**config.mk**
```make
export PLATFORM = ihp-sg13g2
export DESIGN_NAME = pwm_breathe_multi
export DESIGN_NICKNAME = d
export VERILOG_FILES = /design/src/rtl/pwm_breathe_multi.sv
export SDC_FILE = /design/constraint.sdc
export NUM_CORES = 1
export LEC_CHECK = 0
export ABC_CLOCK_PERIOD_IN_PS = 2900
export BUFFER_PORTS_ARGS = -buffer_cell sg13g2_buf_1
export CAP_MARGIN = 20
export CORE_UTILIZATION = 54
export DETAILED_ROUTE_END_ITERATION = 6
export PLACE_DENSITY = 0.76
export SLEW_MARGIN = 10
export SYNTH_ARGS = -nofsm -noshare
export SYNTH_HDL_FRONTEND = slang
export SYNTH_SLANG_ARGS = --single-unit
```
**constraint.sdc**
```tcl
create_clock -name clk -period 2.9 [get_ports clk]
set_clock_uncertainty 0.1 [all_clocks]
set_input_delay 0.145 -clock clk [delete_from_list [all_inputs] [get_ports clk]]
set_output_delay 0.145 -clock clk [all_outputs]
set_load 0.1 [all_outputs]
```
**src/rtl/pwm_breathe_multi.sv**
```systemverilog
// Multi-channel PWM with a shared period counter and per-channel duty engines.
// Ports: clk, rst (async, active high), en, period_in, step_in, mode_in,
//   duty_in, load (shadow capture strobe) -> dout, duty_out, cyc_end, pending.
module pwm_breathe_multi #(
  parameter int CH         = 4,
  parameter int CW         = 8,
  parameter int RST_PERIOD = 100,
  parameter int RST_STEP   = 5
) (
  input  logic             clk,
  input  logic             rst,
  input  logic             en,
  input  logic [CW-1:0]    period_in,
  input  logic [CW-1:0]    step_in,
  input  logic [2*CH-1:0]  mode_in,
  input  logic [CW*CH-1:0] duty_in,
  input  logic             load,
  output logic [CH-1:0]    dout,
  output logic [CW*CH-1:0] duty_out,
  output logic             cyc_end,
  output logic             pending
);

  localparam logic [CW-1:0]   RP  = CW'(RST_PERIOD);
  localparam logic [CW-1:0]   RS  = CW'(RST_STEP);
  localparam logic [2*CH-1:0] RM  = {CH{2'b10}};
  localparam logic [CW-1:0]   ONE = CW'(1);
  localparam logic [CW-1:0]   TWO = CW'(2);

  localparam logic [1:0] M_SAW = 2'b01;
  localparam logic [1:0] M_TRI = 2'b10;
  localparam logic [1:0] M_OFF = 2'b11;

  // active configuration
  logic [CW-1:0]    cnt_q, cnt_d;
  logic [CW-1:0]    per_q, per_d;
  logic [CW-1:0]    stp_q, stp_d;
  logic [2*CH-1:0]  mode_q, mode_d;
  logic [CW-1:0]    duty_q [CH];
  logic [CW-1:0]    duty_d [CH];
  logic [CH-1:0]    up_q, up_d;

  // shadow configuration
  logic [CW-1:0]    sper_q, sper_d;
  logic [CW-1:0]    sstp_q, sstp_d;
  logic [2*CH-1:0]  smode_q, smode_d;
  logic [CW*CH-1:0] sduty_q, sduty_d;

  logic             pend_q, pend_d;
  logic [CH-1:0]    dout_q, dout_d;
  logic             cyc_q, cyc_d;

  logic             run;
  logic             bnd;
  logic             apply;

  // One ramp step for a channel; returns {next_up, next_duty}.
  // Sums are CW+1 bits wide so d+s never wraps.
  function automatic logic [CW:0] ramp_f(
    input logic [1:0]    m,
    input logic          up,
    input logic [CW-1:0] d,
    input logic [CW-1:0] s,
    input logic [CW-1:0] p
  );
    logic [CW:0]   sum;
    logic          nup;
    logic [CW-1:0] nd;
    sum = {1'b0, d} + {1'b0, s};
    nup = up;
    nd  = d;
    if (s != '0) begin
      case (m)
        M_SAW: begin
          if (sum > {1'b0, p}) nd = '0;
          else                 nd = sum[CW-1:0];
        end
        M_TRI: begin
          if (up) begin
            if (sum >= {1'b0, p}) begin
              nd  = p;
              nup = 1'b0;
            end else begin
              nd  = sum[CW-1:0];
            end
          end else begin
            if (d <= s) begin
              nd  = '0;
              nup = 1'b1;
            end else begin
              nd  = d - s;
            end
          end
        end
        default: ;
      endcase
    end
    return {nup, nd};
  endfunction

  assign run = en && (per_q >= TWO);
  assign bnd = run && (cnt_q == per_q - ONE);
  // While stopped or with an invalid period every edge acts as a boundary
  // for applying the shadow, so a fixing load is never stranded.
  assign apply = pend_q && (bnd || !run);

  always_comb begin
    cnt_d   = (run && !bnd) ? cnt_q + ONE : '0;
    cyc_d   = bnd;
    per_d   = per_q;
    stp_d   = stp_q;
    mode_d  = mode_q;
    up_d    = up_q;
    sper_d  = sper_q;
    sstp_d  = sstp_q;
    smode_d = smode_q;
    sduty_d = sduty_q;
    dout_d  = '0;
    for (int i = 0; i < CH; i++) begin
      duty_d[i] = duty_q[i];
      dout_d[i] = run && (mode_q[2*i +: 2] != M_OFF)
                  && (cnt_q < duty_q[i]);
    end

    if (load) begin
      sper_d  = period_in;
      sstp_d  = step_in;
      smode_d = mode_in;
      sduty_d = duty_in;
    end
    // a load on the applying edge re-arms pending for the next boundary
    pend_d = apply ? load : (pend_q | load);

    if (apply) begin
      per_d  = sper_q;
      stp_d  = sstp_q;
      mode_d = smode_q;
      up_d   = '1;
      for (int i = 0; i < CH; i++)
        duty_d[i] = sduty_q[CW*i +: CW];
    end else if (bnd) begin
      for (int i = 0; i < CH; i++)
        {up_d[i], duty_d[i]} = ramp_f(mode_q[2*i +: 2], up_q[i],
                                      duty_q[i], stp_q, per_q);
    end
  end

  always_ff @(posedge clk or posedge rst) begin
    if (rst) begin
      cnt_q   <= '0;
      per_q   <= RP;
      stp_q   <= RS;
      mode_q  <= RM;
      up_q    <= '1;
      sper_q  <= RP;
      sstp_q  <= RS;
      smode_q <= RM;
      sduty_q <= '0;
      pend_q  <= 1'b0;
      dout_q  <= '0;
      cyc_q   <= 1'b0;
      for (int i = 0; i < CH; i++)
        duty_q[i] <= '0;
    end else begin
      cnt_q   <= cnt_d;
      per_q   <= per_d;
      stp_q   <= stp_d;
      mode_q  <= mode_d;
      up_q    <= up_d;
      sper_q  <= sper_d;
      sstp_q  <= sstp_d;
      smode_q <= smode_d;
      sduty_q <= sduty_d;
      pend_q  <= pend_d;
      dout_q  <= dout_d;
      cyc_q   <= cyc_d;
      for (int i = 0; i < CH; i++)
        duty_q[i] <= duty_d[i];
    end
  end

  for (genvar g = 0; g < CH; g++) begin : g_dout
    assign duty_out[CW*g +: CW] = duty_q[g];
  end

  assign dout    = dout_q;
  assign cyc_end = cyc_q;
  assign pending = pend_q;

endmodule

```
==> Word level (Yosys, flattened, before mapping) <==
Cells that the tools add are included.
{ "classes": {"addsub": 10, "order_cmp": 17, "eq_ne": 13, "muxes": 50, "bitwise_logic": 1, "reduce_logical": 34} }
{ "ops": {"columns": ["operator", "count"], "rows": [
  ["8-bit two-way mux", 21],
  ["32-bit two-way mux", 2],
  ["8-bit one-hot mux with 2 select lines", 4],
  ["8-bit by 8-bit adder with 9-bit output", 4],
  ["9-bit by 8-bit >= comparator with 1-bit output", 4],
  ["9-bit by 8-bit > comparator with 1-bit output", 4],
  ["8-bit <= comparator", 4],
  ["8-bit less-than comparator", 4],
  ["8-bit subtractor", 4],
  ["3-bit AND reduction", 8],
  ["1-bit two-way mux", 21],
  ["1-bit logical AND", 12],
  ["2-bit nonzero test", 6],
  ["3-bit nonzero test", 4],
  ["8-bit by 1-bit adder with 8-bit output, second input constant", 1],
  ["2-bit by 1-bit == test with 1-bit output, second input constant", 4],
  ["2-bit == test, second input constant", 4],
  ["8-bit == test", 1],
  ["8-bit by 2-bit >= comparator with 1-bit output, second input constant", 1],
  ["4-bit two-way mux", 2],
  ["2-bit != test, second input constant", 4],
  ["8-bit nonzero test", 1],
  ["8-bit by 1-bit subtractor with 8-bit output, second input constant", 1],
  ["1-bit logical NOT", 2],
  ["2 further kinds", 2]
]} }
{ "totals": {"regBits": 130, "in_bits": 60, "out_inout_bits": 38, "elab_cells": 144} }

==> Longest topological paths before layout <==
Gate-level depths: netlist of the first run.
{ "logic_depth": {"ltp_word": 8, "depth_mapped": 19, "ltp_nobuf": 13} }

==> Worst setup path before layout of the first run <==
No wires, ideal clock.
{ "synth_timing": {"kind": "register to register", "start": "reg duty_q (netlist bit duty_out[8])", "end": "reg duty_q (netlist bit duty_out[12])", "setup_time_ns": 0.127, "arrival_ns": 2.514, "required_ns": 2.673, "slack_ns": 0.158, "stages_incl_launch_ff": 20, "path_buffers": 6, "synth_period_minus_slack_ns": 2.742, "path_cell_list": "dfrbpq_1 > buf_8 > nor2b_2 > a221oi_1 > buf_2 > buf_8 > or2_1 > buf_4 > mux2_1 > o21ai_1 > a21oi_2 > a21o_1 > a21oi_2 > o21ai_1 > a221oi_1 > buf_2 > buf_8 > mux2_1 > a221oi_1 > nor4_2"} }
{ "synth_between": {"elab_chain_len": 8, "word_cells_on_any_way": 13, "cone_classes": "add/sub: 2; order compare: 3; mux: 8"} }
{ "synth_rtl": {"columns": ["item", "line", "rtl"], "rows": [
  ["start: declaration", "39", "logic [CW-1:0] duty_q [CH];"],
  ["start signal: indexed assignment", "178", "duty_q[i] <= duty_d[i];"],
  ["8-bit by 8-bit adder with 9-bit output", "69", "sum = {1'b0, d} + {1'b0, s};"],
  ["9-bit by 8-bit >= comparator with 1-bit output", "80", "if (sum >= {1'b0, p}) begin"],
  ["8-bit two-way mux", "80", null],
  ["8-bit two-way mux", "79", "if (up) begin"],
  ["8-bit one-hot mux with 2 select lines (*)", "73", "case (m)"],
  ["8-bit two-way mux (*)", "72", "if (s != '0) begin"],
  ["32-bit two-way mux (*)", "141", "end else if (bnd) begin"],
  ["32-bit two-way mux (*)", "134", "if (apply) begin"]
]} }
Every way passes the cells marked *; elsewhere a longest branch is shown, timed or not. The select of a mux whose other input is x is not followed.
A chain may end at the register's enable or synchronous reset.

==> Worst setup path in the final report of the first run <==
{ "layout_timing": {"start": "reg stp_q[1]", "end": "reg duty_q (netlist bit duty_out[11])"} }
{ "layout_between": {"elab_chain_len": 8, "word_cells_on_any_way": 16, "cone_classes": "add/sub: 2; order compare: 3; mux: 8; reduce/logical: 3"} }
{ "layout_rtl": {"columns": ["item", "line", "rtl"], "rows": [
  ["start: declaration", "37", "logic [CW-1:0] stp_q, stp_d;"],
  ["start signal: assignment", "167", "stp_q <= stp_d;"],
  ["8-bit by 8-bit adder with 9-bit output", "69", null],
  ["9-bit by 8-bit >= comparator with 1-bit output", "80", null],
  ["8-bit two-way mux", "80", null],
  ["8-bit two-way mux", "79", null],
  ["8-bit one-hot mux with 2 select lines", "73", null],
  ["8-bit two-way mux", "72", null],
  ["32-bit two-way mux", "141", null],
  ["32-bit two-way mux", "134", null]
]} }
Parallel ways exist; a longest one is shown, timed or not. The select of a mux whose other input is x is not followed.

==> flow_summary.toml, run 1 <==
[pwr]
irDropWorstVdd_uv = 9293
swShare_pct = 43.86
leakagePower_nw = 1100
seqPwrFrac_pct = 26.3
combinationalPowerShare_pct = 54.5
p_switching_mw = 5.361
p_clk_share_pct = 19.2
internal_power_mw = 6.862
powerDensity_nw_per_um2 = 512.1

[synthesis]
synth_top_area_share_pct = 29.76
synth-seq-area-share_pct = 29.76
ys_types = 37
yosys_warnings = 1
synth_fp_nets = 1654
yosys_most_used_dff = "dfrbpq_1"
syn-cell-area_sq_um = 21400
synth.avg_cell_area_sq_um = 13.43
yosysTopAreaCell = "dfrbpq_1"
syn-instance-count = 1594
synth-seq-cells = 130
synth.area.top_cells = "dfrbpq_1, o21ai_1, mux2_1"

[global_route]
grt_overflow = 0
top_usage_layer = "Metal2"
grt_pass1_wl_mm = 84.91
antenna_found_initial = 0
grt_max_degree = 17
grt_use_total_pct = 13.38
grt_use_metal4_pct = 1.152
grt_use_metal2_pct = 31.72
grt_pass1_vias = 12020
grt_util_metal3_pct = 21.74

[clock_network]
numCtsBuffers = 49
htree_levels = 5
clk_latency_ns = 0.37
cts_tree = "done"
path_clk_slew_ns = 0.03
cts.sinks = 130
cts_root_buf = "buf_8"
cts_max_path_buffers = 3

[worst_setup_path]
required_ns = 3.04
worstPathMaxFanout = 8
worstSetupStartpointType = "flop"
end_kind = "flop"
cp_data_arrival_time_ns = 2.90
critPathKind = "flop to flop"

[placed_design]
io_buffers = 97
place_area_sq_um = 21340
hpwl_mm = 43.40
place_inst = 1674
place_congestion = 0.5594

[routing]
drc = 0
wl_mm = 56.60
initialDrtViolationCount = 1157
via_per_inst = 7.209
vias = 12900
drtAntennaViolNets = 0
dr.pass1.iters = 5
wl_per_cell_um = 31.62

[run]
maxCapViolations = 0

[floorplanning]
tap_cells = 0
die_h_um = 234.1
rows = 52
dieWidth_um = 234.1
dieArea_sq_um = 54800
start_util_pct = 54.80
design.core.area_sq_um = 39060
ios = 98

[timing]
post-route-period-util_pct = 94.96
drv_fanout = 1
final-setup-viol-count = 0
max_slew.worst_pin.slew_ns = 0.5240
clock.fmax_mhz = 363.1
final-hold-violation-count = 0
slew_viol_final = 0
finalSetupTns_ns = 0
min_period_ns = 2.754
relSlewSlack_pct = 79.10

[finish]
num-fill-cells = 2075
finalInstanceArea_sq_um = 23870
synthToLayoutAreaGrowth_pct = 11.52
diodes = 0
drive_above_1_share_pct = 5.363
num-nets-final = 1850
multi_input_area_sq_um = 12550
regArea_sq_um = 6372
fin_cells = 1790

[status]
outcome = "finished with violations"
violations = "fanout limit"

[worst_hold_path]
hp-class = "input pin to asynchronous set/reset pin"
## power groups by stage
stage / Sequential, mW / Clock [mW] / Combinational, mW
floorplan: 3.74 / 0 / 4.89
global placement: 3.22 / 0 / 6.17
detailed placement: 3.22 / 0 / 6.29
CTS: 3.21 / 2.35 / 6.40
global route: 3.26 / 2.44 / 7.10
finish: 3.21 / 2.35 / 6.66
## metal layers
| layer | wire (um) | share of wire (%) |
|---|---|---|
| Metal2 | 24280 | 43 |
| Metal3 | 25710 | 45 |
| Metal4 | 6258 | 11 |
| Metal5 | 348 | 0.61 |
## synthesized netlist by cell type, types with 32 or more instances
| library cell | count |
|---|---|
| a221oi_1 | 57 |
| dfrbpq_1 | 130 |
| mux2_1 | 70 |
| o21ai_1 | 165 |
| or2_1 | 32 |
| a21oi_1 | 101 |
| nor2_1 | 138 |
| xnor2_1 | 81 |
| buf_1 | 90 |
| nand3_1 | 54 |
| nor3_1 | 54 |
| inv_1 | 69 |
| nand2_1 | 134 |
| buf_2 | 56 |
| a22oi_1 | 57 |
## worst max-delay path, cell delays in order (launching register included)
cell and delay [ns]:
dfrbpq_2 0.24, buf_2 0.14, or2_1 0.11, a221oi_1 0.09, buf_1 0.15, buf_1 0.13
o21ai_1 0.11, a221oi_1 0.13, nor4_2 0.19, a21oi_2 0.06, a21o_1 0.14, a21oi_2 0.10
o21ai_1 0.09, a221oi_1 0.15, buf_2 0.18, buf_1 0.14, mux2_1 0.18, a22oi_1 0.11
o21ai_1 0.08
## state kept, by name (all words and copies together) (netlist names)
signal / cells
cnt_q: 8
stp_q: 8
mode_q: 8
sstp_q: 8
smode_q: 8
sduty_q: 32
per_q: 8
dout: 4
pending: 1
sper_q: 8
duty_out: 32
up_q: 4
cyc_end: 1
## worst paths after layout
path                                         from                        to  slack [ns]  depth (start not counted)
min in group clk                               en         dout[0]$_DFF_PP0_        0.11                          3
max reg2reg                  stp_q[1]$_DFFE_PP0P_  duty_out[11]$_DFFE_PP0P_        0.15                         18
max                          stp_q[1]$_DFFE_PP0P_  duty_out[11]$_DFFE_PP0P_        0.15                         18
min                                           rst    smode_q[4]$_DFFE_PP0P_        0.11                          2
min reg2reg                smode_q[3]$_DFFE_PP1P_     mode_q[3]$_DFFE_PP1P_        0.19                          2
max in group asynchronous                     rst      per_q[1]$_DFFE_PP0P_        1.86                          5
## per-stage QoR
stage | power (mW) | hold slack (ns) | worst slack, ns | util [%]
floorplan | 8.635 | 0.1215 | 0.1585 | -
global placement | 9.389 | 0.1729 | 0.1024 | 54.64
detailed placement | 9.515 | 0.1772 | 0.07166 | 54.64
CTS | 11.96 | 0.08059 | 0.04326 | 60.86
global route | 12.80 | 0.09329 | -0.01580 | 61.11
finish | 12.22 | 0.1132 | 0.1462 | 61.11
## kinds of logic (layout without fill, tap and decap cells)
kind of cell | after synthesis | in the layout | share of synthesized area (%)
xor+xnor | 108 | 108 | 7.325
flops | 130 | 130 | 29.76
mux | 70 | 70 | 5.934
simple gates | 605 | 605 | 25.03
buf+inv | 264 | 460 | 11.67
compound gates | 417 | 417 | 20.29
## cell type report
class | instances | share of cell area [%]
repair buffers | 338 | 12.75
inverters | 71 | 1.634
multi-input cells | 1200 | 52.58
clock inverters | 2 | 0.04561
clock buffers | 49 | 6.301
flip-flops and latches | 130 | 26.70
## what timing repair did
item | in CTS | in global routing
hold buffers | 56 | 0
resized for setup | 0 | 3
setup buffers | 0 | 9
hold endpoints to repair | 56 | 0
setup endpoints to repair | 0 | 22
## cells in the final DEF (no fill, tap or decap), types with 3 or more instances in the layout
cell type,synthesis,layout
nor2_2,4,4
nand2_1,134,134
nor3_1,54,54
a21oi_2,8,8
and2_1,30,30
buf_4,30,4
nor4_2,4,5
a221oi_1,57,57
buf_8,12,35
dfrbpq_1,130,128
nand4_1,19,19
inv_1,69,71
nor4_1,22,21
a21oi_1,101,101
mux2_1,70,70
nor2b_2,4,4
o21ai_1,165,165
nor3_2,3,3
buf_2,56,11
a22oi_1,57,57
nand3_1,54,54
and4_1,4,4
xor2_1,27,27
or4_1,8,8
dlygate4sd3_1,0,56
or2_1,32,32
nand2b_1,30,30
nand3b_1,14,14
buf_16,5,16
and3_1,12,12
nor2_1,138,138
buf_1,90,265
xnor2_1,81,81
nor2b_1,29,29
a21o_1,29,29
or3_1,8,8
No activity file was read; power rests on OpenSTA's default activity.
==> inputs of run 2 (changes only) <==
--- a/config.mk
+++ b/config.mk
@@ -8,7 +8,9 @@
 export ABC_CLOCK_PERIOD_IN_PS = 2900
 export BUFFER_PORTS_ARGS = -buffer_cell sg13g2_buf_1
 export CAP_MARGIN = 20
+export CORE_MARGIN = 25
 export CORE_UTILIZATION = 54
+export CTS_BUF_LIST = sg13g2_buf_2
 export DETAILED_ROUTE_END_ITERATION = 6
 export PLACE_DENSITY = 0.76
 export SLEW_MARGIN = 10
==> run 2 against run 1 <==
Against the previous run:
- the flow still finishes with violations (fanout limit)
- sequential power hardly changed
- die area increased by 13%
- core utilization down 2.2 points
- cell count is 0.89% higher
- critical path depth shrank 3
- combinational power fell by 0.6%
- clock power down 65%
- largest power group unchanged
- register-to-register slack worse by 0.02 ns
- non-clock buffer count up 16
- via count decreased by 1.2%
==> flow_summary.toml, run 2 (same netlist as run 1, synthesis figures left out) <==
[routing]
via_per_inst = 7.058
wl_mm = 56.67
initialDrtViolationCount = 1059
drtAntennaViolNets = 0
vias = 12750
wl_per_cell_um = 31.38
dr.pass1.iters = 5
drc = 0

[floorplanning]
design.core.area_sq_um = 38970
ios = 98
rows = 52
dieArea_sq_um = 62050
dieWidth_um = 249.1
start_util_pct = 54.93
tap_cells = 0
die_h_um = 249.1

[worst_setup_path]
crit_family = "simple AND/OR/NAND/NOR gates"
critPathKind = "flop to flop"
r2r-start = "duty_out[0]$_DFFE_PP0P_"
cp_num_buf_inv = 2
cp_data_arrival_time_ns = 3.00
crit_chain = "nor2b_2, o21ai_1, a221oi_1, buf_1, nand3b_1, and4_1, nand3_1, o21ai_1, nand3b_1, a21oi_1, nor3_2, buf_2, mux2_1, a22oi_1, o21ai_1"
required_ns = 3.12
r2r_cells = 15
path_common_cell = "o21ai_1"
worstPathMaxFanout = 7
cpMaxStageDelayCell = "a221oi_1"
cp-startpoint = "duty_out[0]$_DFFE_PP0P_"
end_kind = "flop"
max_stage_delay_ns = 0.31
worstSetupStartpointType = "flop"
timing.rr.end = "duty_out[2]$_DFFE_PP0P_"
r2r_slack_ns = 0.12

[placed_design]
io_buffers = 97
place_area_sq_um = 21440
hpwl_mm = 44.14
place_inst = 1690
place_congestion = 0.5586

[finish]
drive_above_1_share_pct = 5.426
multi_input_area_sq_um = 12540
layout_common_cells = "buf_1, o21ai_1, nor2_1"
final_common_cell = "buf_1"
num-fill-cells = 2227
num-nets-final = 1866
finalInstanceArea_sq_um = 22950
regArea_sq_um = 6369
synthToLayoutAreaGrowth_pct = 7.205
fin_cells = 1806
utilization_pct = 58.89
diodes = 0

[timing]
final-setup-viol-count = 0
min_period_ns = 2.777
final-hold-violation-count = 0
clock.fmax_mhz = 360.1
relSlewSlack_pct = 80.52
slew_viol_final = 0
post-route-period-util_pct = 95.75
drv_fanout = 1
max_slew.worst_pin.slew_ns = 0.4886

[status]
violations = "fanout limit"
outcome = "finished with violations"

[worst_hold_path]
holdCritStartpoint = "load"
whs_path_depth = 3
min_delay_worst_endpoint = "sduty_q[10]$_DFFE_PP0P_"
hp-class = "input pin to flop"

[run]
maxCapViolations = 0

[global_route]
antenna_found_initial = 1
grt_pass1_wl_mm = 85.38
grt_max_degree = 17
grt_overflow = 0
grt_use_total_pct = 11.86
grt_pass1_vias = 12090

[pwr]
powerDensity_nw_per_um2 = 464.2
irDropWorstVdd_uv = 11250
leakagePower_nw = 1100

[clock_network]
clk_latency_ns = 0.44
htree_levels = 5
path_clk_slew_ns = 0.08
cts_tree = "done"
numCtsBuffers = 49
cts_max_path_buffers = 3
cts.sinks = 130
cts_root_buf = "buf_2"
run 2: cell types whose count changed in the layout (fill, tap and decap cells not counted), sizes merged:
cell         before  now
dlygate4sd3      56   63
buf             331  340
run 2: metrics by stage:
| stage | power, mW | hold slack, ns | setup TNS, ns | setup slack, ns |
|---|---|---|---|---|
| 6_report | 10.65 | 0.09509 | 0 | 0.1233 |
| 3_3_place_gp | 9.421 | 0.1739 | 0 | 0.2353 |
| 4_1_cts | 10.46 | 0.02532 | 0 | 0.06466 |
| 5_1_grt | 11.24 | 0.04447 | -0.01559 | -0.008498 |
| 2_1_floorplan | 8.635 | 0.1215 | 0 | 0.1585 |
| 3_5_place_dp | 9.572 | 0.1714 | 0 | 0.06673 |
run 2: worst register-to-register path, delay by kind of cell, from the launching register on:
kind | cells | stage delay [ns]
simple gates | 6 | 0.91
compound gates | 6 | 0.86
buf+inv | 2 | 0.31
flops | 1 | 0.29
mux | 1 | 0.19
run 2: area by class of cell:
type | count | share of cell area (%)
repair buffers | 354 | 13.89
clock inverters | 2 | 0.04744
clock buffers | 49 | 1.937
inverters | 71 | 1.708
multi-input cells | 1200 | 54.66
flip-flops and latches | 130 | 27.75
run 2: how the worst max path moves through the flow:
stage / to / cells past startpoint
after global placement: duty_out[6]$_DFFE_PP0P_ / 14
after global routing: duty_out[2]$_DFFE_PP0P_ / 15
after CTS: duty_out[2]$_DFFE_PP0P_ / 14
after floorplan: duty_out[12]$_DFFE_PP0P_ / 19
after detailed placement: duty_out[3]$_DFFE_PP0P_ / 14
final: duty_out[2]$_DFFE_PP0P_ / 15
run 2: power breakdown:
part	total (mW)	internal [mW]	switching, mW
registers	3.20	2.85	0.353
clock network	0.834	0.334	0.499
logic	6.62	2.33	4.28
run 2: repair_timing:
item                       in CTS  in global routing
setup endpoints to repair       0                  9
gates resized for setup         0                  3
setup buffers                   0                  2
hold endpoints to repair       58                  2
hold buffers                   62                  1
run 2: metal layers:
| layer | global-route usage, % | vias to the layer above | routed length (um) |
|---|---|---|---|
| Metal5 | 0.06707 | - | 257 |
| Metal4 | 1.147 | 19 | 5654 |
| Metal3 | 19.30 | 794 | 25730 |
| Metal2 | 27.89 | 5894 | 25040 |
| Metal1 | - | 6040 | - |
==> inputs of run 3 (changes only) <==
--- a/config.mk
+++ b/config.mk
@@ -5,6 +5,7 @@
 export SDC_FILE = /design/constraint.sdc
 export NUM_CORES = 1
 export LEC_CHECK = 0
+export ABC_AREA = 1
 export ABC_CLOCK_PERIOD_IN_PS = 2900
 export BUFFER_PORTS_ARGS = -buffer_cell sg13g2_buf_1
 export CAP_MARGIN = 20
@@ -12,7 +13,7 @@
 export CORE_UTILIZATION = 54
 export CTS_BUF_LIST = sg13g2_buf_2
 export DETAILED_ROUTE_END_ITERATION = 6
-export PLACE_DENSITY = 0.76
+export PLACE_DENSITY = 0.77
 export SLEW_MARGIN = 10
 export SYNTH_ARGS = -nofsm -noshare
 export SYNTH_HDL_FRONTEND = slang
==> run 3 against run 2 <==
Against the previous run:
- the flow still finishes with violations (fanout limit)
- critical path type unchanged
- largest power group unchanged
- combinational power fell by 17%
- largest cell class unchanged
- synthesized cell count fell by 11%
- worst hold slack better by 0.021 ns
==> flow_summary.toml, run 3 <==
[clock_network]
htree_levels = 5
clk_latency_ns = 0.44
path_clk_slew_ns = 0.06
cts_max_path_buffers = 3
cts.sinks = 130
cts_tree = "done"
cts_root_buf = "buf_2"
numCtsBuffers = 49

[synthesis]
synth-seq-area-share_pct = 35.53
syn-cell-area_sq_um = 17930
synth.area.top_cells = "dfrbpq_1, nand2_1, a21oi_1"
synth_fp_nets = 1486
ys_types = 36
yosys_most_used_dff = "dfrbpq_1"
synth_top_area_share_pct = 35.53
synth.avg_cell_area_sq_um = 12.57
synth_commonest_cells = "nand2_1, inv_1, dfrbpq_1"
yosysTopAreaCell = "dfrbpq_1"
synth_most_common_cell = "nand2_1"
syn-instance-count = 1426
synth-seq-cells = 130
yosys_warnings = 1

[worst_setup_path]
critPathKind = "flop to flop"
cp_data_arrival_time_ns = 2.87
r2r_cells = 15
required_ns = 3.11
end_kind = "flop"
timing.rr.end = "duty_out[16]$_DFFE_PP0P_"
r2r-start = "per_q[3]$_DFFE_PP0P_"
r2r_slack_ns = 0.24
worstSetupStartpointType = "flop"
worstPathMaxFanout = 8

[pwr]
p_switching_mw = 4.648
seqPwrFrac_pct = 34.4
combinationalPowerShare_pct = 57.2
swShare_pct = 48.27
p_clk_share_pct = 8.4
leakagePower_nw = 866.4
powerDensity_nw_per_um2 = 484.8
internal_power_mw = 4.981
power.total_mw = 9.631
irDropWorstVdd_uv = 13550

[routing]
drtAntennaViolNets = 0
dr.pass1.iters = 5
vias = 10340
drc = 0
wl_per_cell_um = 27.26
wl_mm = 44.97
via_per_inst = 6.267
initialDrtViolationCount = 864

[floorplanning]
tap_cells = 0
rows = 47
die_h_um = 232.2
design.core.area_sq_um = 32230
dieArea_sq_um = 53920
start_util_pct = 55.61
ios = 98
dieWidth_um = 232.2

[finish]
layout_common_cells = "nand2_1, buf_1, inv_1"
utilization_pct = 61.62
final_common_cell = "nand2_1"
num-nets-final = 1710
finalInstanceArea_sq_um = 19860
synthToLayoutAreaGrowth_pct = 10.81
diodes = 0
drive_above_1_share_pct = 9.091

[global_route]
grt_overflow = 0
grt_use_total_pct = 10.82
grt_pass1_wl_mm = 67.85
antenna_found_initial = 0
grt_pass1_vias = 9735
grt_max_degree = 17

[worst_hold_path]
hp-class = "input pin to flop"
whs_path_depth = 3
holdCritStartpoint = "period_in[5]"
min_delay_worst_endpoint = "sper_q[5]$_DFFE_PP1P_"

[timing]
max_slew.worst_pin.slew_ns = 0.4429
slew_viol_final = 0
min_period_ns = 2.662
rsz0062_at_grt = "no"
setup_ws_ns = 0.2383
relSlewSlack_pct = 82.34
finalSetupTns_ns = 0
post-route-period-util_pct = 91.78
final-hold-violation-count = 0
clock.fmax_mhz = 375.7
drv_fanout = 1
final-setup-viol-count = 0

[placed_design]
place_congestion = 0.5664
pre_cts_ws_ns = 0.2308
place_area_sq_um = 18370
hpwl_mm = 34.81
io_buffers = 97

[status]
outcome = "finished with violations"
violations = "fanout limit"

[run]
maxCapViolations = 0
-- run 3: per-stage QoR --
| stage | std cells | hold WS (ns) |
|---|---|---|
| 5_1_grt | 1650 | 0.03720 |
| 3_3_place_gp | 1535 | 0.1802 |
| 3_5_place_dp | 1535 | 0.1827 |
| 6_report | 1650 | 0.1162 |
| 2_1_floorplan | 1426 | 0.1215 |
| 4_1_cts | 1648 | 0.007448 |
-- run 3: worst max path at each step --
stage	start	end	slack, ns	cells after the start
after floorplan	rst	cnt_q[0]$_DFF_PP0_	0.22	1
after global placement	per_q[5]$_DFFE_PP1P_	duty_out[24]$_DFFE_PP0P_	0.31	19
after detailed placement	per_q[5]$_DFFE_PP1P_	duty_out[24]$_DFFE_PP0P_	0.23	19
after CTS	per_q[5]$_DFFE_PP1P_	duty_out[26]$_DFFE_PP0P_	0.20	19
after global routing	per_q[6]$_DFFE_PP1P_	duty_out[5]$_DFFE_PP0P_	0.01	17
final	per_q[3]$_DFFE_PP0P_	duty_out[16]$_DFFE_PP0P_	0.24	15
-- run 3: cells by family after synthesis --
kind of cell | synth area share [%]
and+or+nand+nor | 33.23
muxes | 2.530
DFF | 35.53
AOI/OAI and AO/OA | 13.01
xor gates and xnor gates | 5.749
buffers and inverters | 9.950
-- run 3: worst max-delay path: stages (launching register included) --
cell	delay, ns
dfrbpq_1	0.37
inv_2	0.17
nand4_1	0.10
nand2_1	0.09
inv_1	0.15
nand4_1	0.13
nor4_1	0.12
nor2b_2	0.16
nor2_2	0.07
nor2_2	0.17
buf_1	0.24
buf_1	0.21
buf_1	0.21
a21oi_1	0.12
nand2_1	0.07
nand2_1	0.05
-- run 3: routing by layer --
layer	wire [um]	global-route usage, %	up-vias
Metal1	-	-	5101
Metal2	20790	25.74	4727
Metal3	20380	17.74	501
Metal4	3719	0.6737	12
Metal5	82	0	-
-- run 3: layout make-up --
class | instances | area, sq um
clock inverters | 2 | 10.89
fillers | 1793 | 12370
inverters | 146 | 845.5
flip-flops and latches | 130 | 6369
multi-input cells | 1070 | 9774
clock buffers | 49 | 444.5
repair buffers | 253 | 2420
-- run 3: what timing repair did --
action | 4_1_cts | 5_1_grt
setup buffers | 0 | 1
endpoints found under the setup margin | 0 | 11
resized for setup | 0 | 1
hold buffers | 62 | 1
endpoints found under the hold margin | 58 | 2
-- run 3: power groups by stage --
stage / Clock [mW] / Sequential, mW / Combinational (mW)
3_5_place_dp: 0 / 3.34 / 5.32
2_1_floorplan: 0 / 3.83 / 3.86
4_1_cts: 0.804 / 3.31 / 5.40
5_1_grt: 0.895 / 3.36 / 5.96
3_3_place_gp: 0 / 3.33 / 5.24
6_report: 0.812 / 3.31 / 5.51
